$ cat config.mk
export PLATFORM = ihp-sg13g2
export DESIGN_NAME = fault_sim_ctrl
export DESIGN_NICKNAME = d
export VERILOG_FILES = /design/src/rtl/fault_sim_ctrl.sv
export SDC_FILE = /design/constraint.sdc
export NUM_CORES = 1
export LEC_CHECK = 0
export ABC_AREA = 1
export BUFFER_PORTS_ARGS = -buffer_cell sg13g2_buf_2
export CAP_MARGIN = 20
export CELL_PAD_IN_SITES_DETAIL_PLACEMENT = 2
export CELL_PAD_IN_SITES_GLOBAL_PLACEMENT = 2
export CORE_MARGIN = 35
export CORE_UTILIZATION = 32
export CTS_CLUSTER_DIAMETER = 150
export DETAILED_ROUTE_END_ITERATION = 8
export GPL_ROUTABILITY_DRIVEN = 0
export GPL_TIMING_DRIVEN = 0
export PLACE_DENSITY_LB_ADDON = 0.1
export SYNTH_ARGS = -nofsm -noshare
export SYNTH_HDL_FRONTEND = slang
export SYNTH_SLANG_ARGS = --single-unit
$ cat constraint.sdc
create_clock -name clk -period 2.64 [get_ports clk]
set_clock_uncertainty 0.2 [all_clocks]
set_input_delay 0 -clock clk [delete_from_list [all_inputs] [get_ports clk]]
set_output_delay 0 -clock clk [all_outputs]
set_load 0.05 [all_outputs]
$ cat src/rtl/fault_sim_ctrl.sv
// fault_sim_ctrl: fault-simulation controller. It compares the faulty-CUT output with the
// fault-free output on each valid pattern, declares each injected fault detected or
// undetected, steps the fault-injection logic and counts detected and total faults.
// Optional build macro FAULT_SIM_PAT_SUM_EN adds the pat_sum total-patterns accumulator.
module fault_sim_ctrl #(
    parameter int unsigned OUT_BITS = 32,
    parameter int unsigned MAX_PATS = 1024,
    parameter int unsigned PAT_W    = 16,
    parameter int unsigned CNT_W    = 16
) (
    input  logic                      clk,
    input  logic                      rst,
    input  logic                      start,
    input  logic                      pat_valid,
    input  logic [OUT_BITS-1:0]       CUT_OP,
    input  logic [OUT_BITS-1:0]       FF_OP,
    input  logic                      FIL_END,
    output logic                      FIL_INC,
    output logic                      pat_en,
    output logic                      pat_restart,
    output logic                      busy,
    output logic                      done,
    output logic [CNT_W-1:0]          det_cnt,
    output logic [CNT_W-1:0]          tot_cnt
`ifdef FAULT_SIM_PAT_SUM_EN
    ,
    output logic [PAT_W+CNT_W-1:0]    pat_sum
`endif
);

    typedef enum logic [2:0] {StIdle, StRun, StNext, StSettle, StDone} state_e;

    // Index of the final pattern a fault may receive before it is declared undetected.
    localparam logic [PAT_W-1:0] LastPat = PAT_W'(MAX_PATS - 1);

    state_e             state_q, state_d;
    logic [PAT_W-1:0]   pat_cnt_q, pat_cnt_d;
    logic               det_q, det_d;
    logic [CNT_W-1:0]   det_cnt_q, det_cnt_d;
    logic [CNT_W-1:0]   tot_cnt_q, tot_cnt_d;
    logic               mismatch;

    assign mismatch = (CUT_OP != FF_OP);
    assign det_cnt  = det_cnt_q;
    assign tot_cnt  = tot_cnt_q;

`ifdef FAULT_SIM_PAT_SUM_EN
    localparam int unsigned SumW = PAT_W + CNT_W;

    logic [SumW-1:0] sum_q, sum_d;
    logic [SumW:0]   sum_ext;

    // One extra bit catches the carry so the accumulator can saturate instead of wrapping.
    assign sum_ext = {1'b0, sum_q} + (SumW + 1)'(pat_cnt_q) + (SumW + 1)'(1);
    assign pat_sum = sum_q;

    // Total-patterns accumulator register.
    always_ff @(posedge clk or negedge rst) begin
        if (!rst) begin
            sum_q <= '0;
        end else begin
            sum_q <= sum_d;
        end
    end
`endif

    // State, pattern counter, detect flag and fault counters.
    always_ff @(posedge clk or negedge rst) begin
        if (!rst) begin
            state_q   <= StIdle;
            pat_cnt_q <= '0;
            det_q     <= 1'b0;
            det_cnt_q <= '0;
            tot_cnt_q <= '0;
        end else begin
            state_q   <= state_d;
            pat_cnt_q <= pat_cnt_d;
            det_q     <= det_d;
            det_cnt_q <= det_cnt_d;
            tot_cnt_q <= tot_cnt_d;
        end
    end

    // Next-state logic and handshake outputs.
    always_comb begin
        state_d     = state_q;
        pat_cnt_d   = pat_cnt_q;
        det_d       = det_q;
        det_cnt_d   = det_cnt_q;
        tot_cnt_d   = tot_cnt_q;
`ifdef FAULT_SIM_PAT_SUM_EN
        sum_d       = sum_q;
`endif
        FIL_INC     = 1'b0;
        pat_en      = 1'b0;
        pat_restart = 1'b0;
        busy        = 1'b0;
        done        = 1'b0;

        unique case (state_q)
            StIdle: begin
                // Qualified by rst so pat_restart stays low while reset is held.
                if (start && rst) begin
                    pat_restart = 1'b1;
                    pat_cnt_d   = '0;
                    det_d       = 1'b0;
                    det_cnt_d   = '0;
                    tot_cnt_d   = '0;
`ifdef FAULT_SIM_PAT_SUM_EN
                    sum_d       = '0;
`endif
                    state_d     = StRun;
                end
            end
            StRun: begin
                pat_en = 1'b1;
                busy   = 1'b1;
                if (pat_valid) begin
                    // Mismatch wins over timeout on the last allowed pattern.
                    if (mismatch) begin
                        det_d   = 1'b1;
                        state_d = StNext;
                    end else if (pat_cnt_q == LastPat) begin
                        det_d   = 1'b0;
                        state_d = StNext;
                    end else begin
                        pat_cnt_d = pat_cnt_q + PAT_W'(1);
                    end
                end
            end
            StNext: begin
                busy = 1'b1;
                if (tot_cnt_q != '1) begin
                    tot_cnt_d = tot_cnt_q + CNT_W'(1);
                end
                if (det_q && (det_cnt_q != '1)) begin
                    det_cnt_d = det_cnt_q + CNT_W'(1);
                end
`ifdef FAULT_SIM_PAT_SUM_EN
                sum_d = sum_ext[SumW] ? '1 : sum_ext[SumW-1:0];
`endif
                if (FIL_END) begin
                    state_d = StDone;
                end else begin
                    FIL_INC     = 1'b1;
                    pat_restart = 1'b1;
                    det_d       = 1'b0;
                    pat_cnt_d   = '0;
                    state_d     = StSettle;
                end
            end
            StSettle: begin
                busy    = 1'b1;
                state_d = StRun;
            end
            StDone: begin
                done = 1'b1;
            end
            default: begin
                state_d = StIdle;
            end
        endcase
    end

endmodule

==> results.yml, run 1 <==
run_status:
  status: "complete, no violations"
cts:
  cts.clk_slew.worst_paths_ns: 0.06
  htree_levels: 3
  clk_latency_ns: 0.24
  clock_path_buffers: 2
  cts_root_buffer: "buf_4"
  cts_tree: "done"
  clock-sinks: 52
  cts_buffers: 9
finish:
  drive_above_1_share_pct: 24.1
  multi_input_area_um2: 2790
  seqCellArea_um2: 2550
  insertedDiodeCount: 0
  layout.cells.non_filler: 551
  fillers: 1202
  area_growth_pct: 24.4
  final_nets: 618
floorplan:
  dieArea_um2: 41200
  io-pin-count: 106
  n_tap_cell: 0
  start_util_pct: 33.2
  rows: 34
  core_region_area_um2: 17000
  die_h_um: 203
  dieWidth_um: 203
placed_design:
  hpwlAfterDp_mm: 14.5
  pre_cts_slack_ns: 0.123
  dpl.cell_count: 525
  portBuffers: 105
power:
  leakage_nw: 636
  p_int_mw: 1.43
  comb_power_share_pct: 26.2
  powerDensity_nw_per_um2: 285
  ir_drop_v: 0.00349
  seqPwrFrac_pct: 57.9
  p_sw_mw: 0.573
  p_sw_share_pct: 28.6
  p_total_mw: 2.01
  power_frac_clock_pct: 15.9
setup_path:
  arrival_ns: 2.29
  reg2reg_from: "det_cnt[0]"
  endpoint_kind: "flip-flop"
  cp.required_ns: 2.56
  cp-startpoint: "det_cnt[0]"
  critPathKind: "reg -> reg"
  cp-start-kind: "flip-flop"
  path_max_fanout: 8
yosys:
  synth-seq-cells: 52
  yosysSeqAreaShare_pct: 45.1
  synth.distinct_cells: 25
  synthTopCellsByArea: "dfrbpq_1 45%, xnor2_1 7.7%, nand3_1 7.5%"
  yosys_warnings: 1
  yosysTopAreaCell: "dfrbpq_1"
  synth_nets: 470
  avgSynthCellArea_um2: 14.1
  netlist_area_um2: 5650
  synthCells: 401
  yosysTopAreaCellShare_pct: 45.1
sta:
  max_slew_margin_pct: 86.5
  drv_fanout: 0
  period_share_pct: 89.5
  fmax_mhz: 423
  finalMaxSlewViolations: 0
  period_minus_slack_ns: 2.36
  holdWs_ns: 0.0312
  setup_slack_ns: 0.277
  hold_violations: 0
  worst_pin_slew_ns: 0.337
  setup_tns_ns: 0
  setup_viol: 0
grt:
  grt_max_degree: 9
  grt_overflow: 0
  grt_usage_pct: 5.58
  grt_pass1_vias: 3484
  grt_pass1_wl_mm: 26.0
  grt_antenna_before_repair: 0
routing:
  drc_errors: 0
  num_vias: 3114
  drt_iter0_drc: 127
  wire_per_inst_um: 31.6
  dr.pass1.iters: 4
  via_per_inst: 5.65
  ant_nets: 0
  drt-total-wl_mm: 17.4
job:
  max_cap_viol_count: 0
hold_path:
  hold_path_class: "in -> reg"
  min_from: "FF_OP[11]"
-- power groups by stage --
stage	logic [mW]	registers (mW)	clock network (mW)
3_5_place_dp	0.521	1.18	0
5_1_grt	0.586	1.16	0.364
4_1_cts	0.537	1.16	0.336
2_1_floorplan	0.282	1.20	0
3_3_place_gp	0.484	1.18	0
6_report	0.526	1.16	0.319
-- metrics by stage --
step	util (%)	area [µm²]
finish	41.3	7030
global route	41.3	7030
global placement	38.8	6610
floorplan	-	5650
CTS	40.9	6960
detailed placement	39.6	6740
-- kinds of logic after synthesis --
family / after synthesis / synth area share (%)
DFF: 52 / 45.1
buffers and inverters: 52 / 5.62
and+or+nand+nor: 209 / 31.8
xor gates and xnor gates: 34 / 8.73
AOI/OAI and AO/OA: 54 / 8.76
-- cells in the final DEF (no fill, tap or decap) --
cell,instances
nand2_2,3
inv_1,47
nand3_1,47
nor4_1,3
nand2b_1,1
a21oi_1,13
nand4_1,10
nor3_2,3
dfrbpq_1,52
xnor2_1,30
buf_2,110
o21ai_1,39
nor2b_1,7
and3_1,1
a22oi_1,1
buf_1,30
nor2_1,42
nand2_1,56
buf_4,11
xor2_1,4
or2_1,1
dlygate4sd3_1,4
a21o_1,1
nor2b_2,6
and4_1,1
nor3_1,28
-- critical path: stages (launching register included) --
cell	delay (ns)
dfrbpq_1	0.25
nand2_2	0.09
nor3_2	0.11
nand4_1	0.12
buf_2	0.11
nor3_2	0.14
nand4_1	0.21
nor3_2	0.21
nand3_1	0.14
nand3_1	0.06
buf_4	0.12
nand2_2	0.12
buf_4	0.12
buf_1	0.15
nand2_1	0.06
nand2_1	0.05
-- metal layers --
layer	up-vias	wire, µm	global-route usage, %
Metal1	1677	-	-
Metal2	1433	9850	14.2
Metal3	4	7540	8.66
Metal4	0	13	0
Metal5	-	0	0
-- synthesized netlist by cell type --
library cell	number
nand2_1	56
dfrbpq_1	52
nand3_1	47
inv_1	43
nor2_1	42
o21ai_1	39
xnor2_1	30
nor3_1	28
a21oi_1	13
nand4_1	10
nor2b_1	7
nor2b_2	6
buf_1	5
xor2_1	4
nand2_2	3
nor3_2	3
nor4_1	3
buf_2	2
buf_4	2
a21o_1	1
a22oi_1	1
and3_1	1
and4_1	1
nand2b_1	1
or2_1	1
-- timing repair --
item,in CTS,in global routing
gates resized for setup,0,2
setup buffers,0,9
hold buffers,4,0
hold endpoints to repair,5,0
endpoints found under the setup margin,0,21
-- registers in the layout, indices dropped and copies added, names as in the netlist --
name       count
pat_cnt_q     16
state_q        3
tot_cnt       16
det_q          1
det_cnt       16
-- worst paths after layout --
path                           endpoint  slack, ns  cells past startpoint
min reg2reg                       det_q       0.11                      2
min                               det_q       0.03                      6
max                          det_cnt[8]       0.28                     15
min in group asynchronous  pat_cnt_q[9]       0.25                      3
max reg2reg                  det_cnt[8]       0.28                     15
max in group asynchronous   tot_cnt[10]       1.34                      5
-- final cells by class --
class	count	area share, %
buffer	9	1.19
clock inverter	4	0.310
clock buffer	9	1.86
inverter	43	3.33
multi-input combinational	297	39.7
sequential	52	36.2
timing repair buffer	137	17.4
Power figures use the tool's default switching activity.
==> inputs of run 2 (changes only) <==
--- a/config.mk
+++ b/config.mk
@@ -10,7 +10,7 @@
 export CAP_MARGIN = 20
 export CELL_PAD_IN_SITES_DETAIL_PLACEMENT = 2
 export CELL_PAD_IN_SITES_GLOBAL_PLACEMENT = 2
-export CORE_MARGIN = 35
+export CORE_MARGIN = 20
 export CORE_UTILIZATION = 32
 export CTS_CLUSTER_DIAMETER = 150
 export DETAILED_ROUTE_END_ITERATION = 8
==> run 2 against run 1 <==
Effect of this change: via count is 0.67% higher; wire length is 14% lower; critical endpoint is now det_cnt[2]; maximum frequency is 2.3% lower; sequential share of layout area is 0.19 points higher; cell count is 0.73% lower; sequential power hardly changed; combinational power is 2% lower; clock power hardly changed; clock-buffer cell count stayed put; first-iteration DRC count is 8.7% higher.
==> results.yml, run 2 (same netlist as run 1, synthesis figures left out) <==
grt:
  grt_overflow: 0
  grt_usage_pct: 6.88
  grt_pass1_wl_mm: 23.8
  grt_max_degree: 9
  grt_antenna_before_repair: 0
  grt_pass1_vias: 3506
cts:
  clock-sinks: 52
  clock_path_buffers: 2
  htree_levels: 3
  clk_latency_ns: 0.24
  cts_root_buffer: "buf_4"
  cts_buffers: 9
  cts_tree: "done"
  cts.clk_slew.worst_paths_ns: 0.05
floorplan:
  rows: 34
  n_tap_cell: 0
  io-pin-count: 106
  dieWidth_um: 173
  dieArea_um2: 29900
  die_h_um: 173
  start_util_pct: 33.2
  core_region_area_um2: 17000
routing:
  dr.pass1.iters: 4
  via_per_inst: 5.73
  ant_nets: 0
  wire_per_inst_um: 27.5
  num_vias: 3135
  drt-total-wl_mm: 15.0
  drc_errors: 0
  drt_iter0_drc: 138
power:
  powerDensity_nw_per_um2: 286
  comb_power_share_pct: 25.9
  p_int_mw: 1.43
  ir_drop_v: 0.00521
  seqPwrFrac_pct: 58.2
  p_sw_share_pct: 28.3
  leakage_nw: 633
  p_sw_mw: 0.565
  power_frac_clock_pct: 15.9
sta:
  max_slew_margin_pct: 86.3
  hold_violations: 0
  finalMaxSlewViolations: 0
  setup_tns_ns: 0
  worst_pin_slew_ns: 0.344
  fmax_mhz: 413
  period_share_pct: 91.6
  drv_fanout: 0
  period_minus_slack_ns: 2.42
  grt_setup_unrepaired: "no"
  setup_viol: 0
finish:
  layout.cells.non_filler: 547
  layout_common_cells: "110 x buf_2, 55 x nand2_1, 51 x dfrbpq_1"
  final_common_cell: "buf_2"
  drive_above_1_share_pct: 24.7
  insertedDiodeCount: 0
  area_growth_pct: 23.8
  final_nets: 614
setup_path:
  path_max_fanout: 8
  cp.required_ns: 2.56
  arrival_ns: 2.34
  endpoint_kind: "flip-flop"
  critPathKind: "reg -> reg"
  cp-start-kind: "flip-flop"
job:
  max_cap_viol_count: 0
hold_path:
  hold_path_class: "in -> reg"
run_status:
  status: "complete, no violations"
placed_design:
  hpwlAfterDp_mm: 12.2
  dpl.cell_count: 526
  portBuffers: 105
==> run 2: changes by cell type in the layout (fill, tap and decap cells not counted), sizes merged <==
cell	delta
buf	-3
dlygate4sd3	-1
==> run 2: worst paths after layout <==
kind | from | to | slack, ns | cells past startpoint
setup / recovery | det_cnt[2] | det_cnt[2] | 0.22 | 16
hold / removal | FF_OP[16] | pat_cnt_q[13] | 0.04 | 8
setup reg to reg | det_cnt[2] | det_cnt[2] | 0.22 | 16
hold reg to reg | det_q | det_q | 0.11 | 2
max in group asynchronous | rst | tot_cnt[14] | 1.76 | 4
min in group asynchronous | rst | det_cnt[2] | 0.12 | 3
==> run 2: power groups by stage <==
| stage | sequential (mW) | combinational [mW] | clock, mW |
|---|---|---|---|
| 2_1_floorplan | 1.20 | 0.282 | 0 |
| 3_3_place_gp | 1.18 | 0.481 | 0 |
| 3_5_place_dp | 1.18 | 0.511 | 0 |
| 4_1_cts | 1.16 | 0.526 | 0.336 |
| 5_1_grt | 1.17 | 0.578 | 0.368 |
| 6_report | 1.16 | 0.518 | 0.318 |
==> run 2: stage by stage <==
step	setup slack, ns	total power, mW	area, µm²	hold slack, ns	utilization [%]
2_1_floorplan	0.524	1.49	5650	-0.103	-
3_3_place_gp	0.253	1.66	6610	0.0733	38.8
3_5_place_dp	0.150	1.69	6750	0.0849	39.7
4_1_cts	0.122	2.02	6950	0.0366	40.8
5_1_grt	0.00414	2.11	7000	0.0651	41.1
6_report	0.221	2.00	7000	0.0423	41.1
==> run 2: area by class of cell <==
class / count / area (µm²)
sequential: 52 / 2550
timing repair buffer: 133 / 1190
fill: 1218 / 10000
multi-input combinational: 297 / 2790
clock buffer: 9 / 131
buffer: 9 / 83.5
inverter: 43 / 234
clock inverter: 4 / 21.8
==> run 2: what timing repair did <==
item                                    4_1_cts  5_1_grt
endpoints found under the setup margin        0       16
hold endpoints to repair                      4        0
hold buffers                                  3        0
setup buffers                                 0        5
resized for setup                             0        3
==> run 2: critical path, stage by stage (launching register included) <==
cell and delay, ns:
dfrbpq_1 0.23, inv_1 0.08, nor3_2 0.16, nand4_1 0.14, buf_2 0.12, nor3_2 0.13, nand4_1 0.14, buf_2 0.11
nor3_2 0.16, nand3_1 0.14, nand3_1 0.06, buf_4 0.12, nand2_2 0.11, buf_4 0.12, buf_1 0.15, nand2_1 0.06
nand2_1 0.06
==> run 2: metal layers <==
layer   share of wire (%)  global-route usage (%)  wire length [µm]
Metal5                  0                       0                 0
Metal4               0.59                       0                89
Metal3                 44                    10.7              6570
Metal2                 56                    17.6              8370
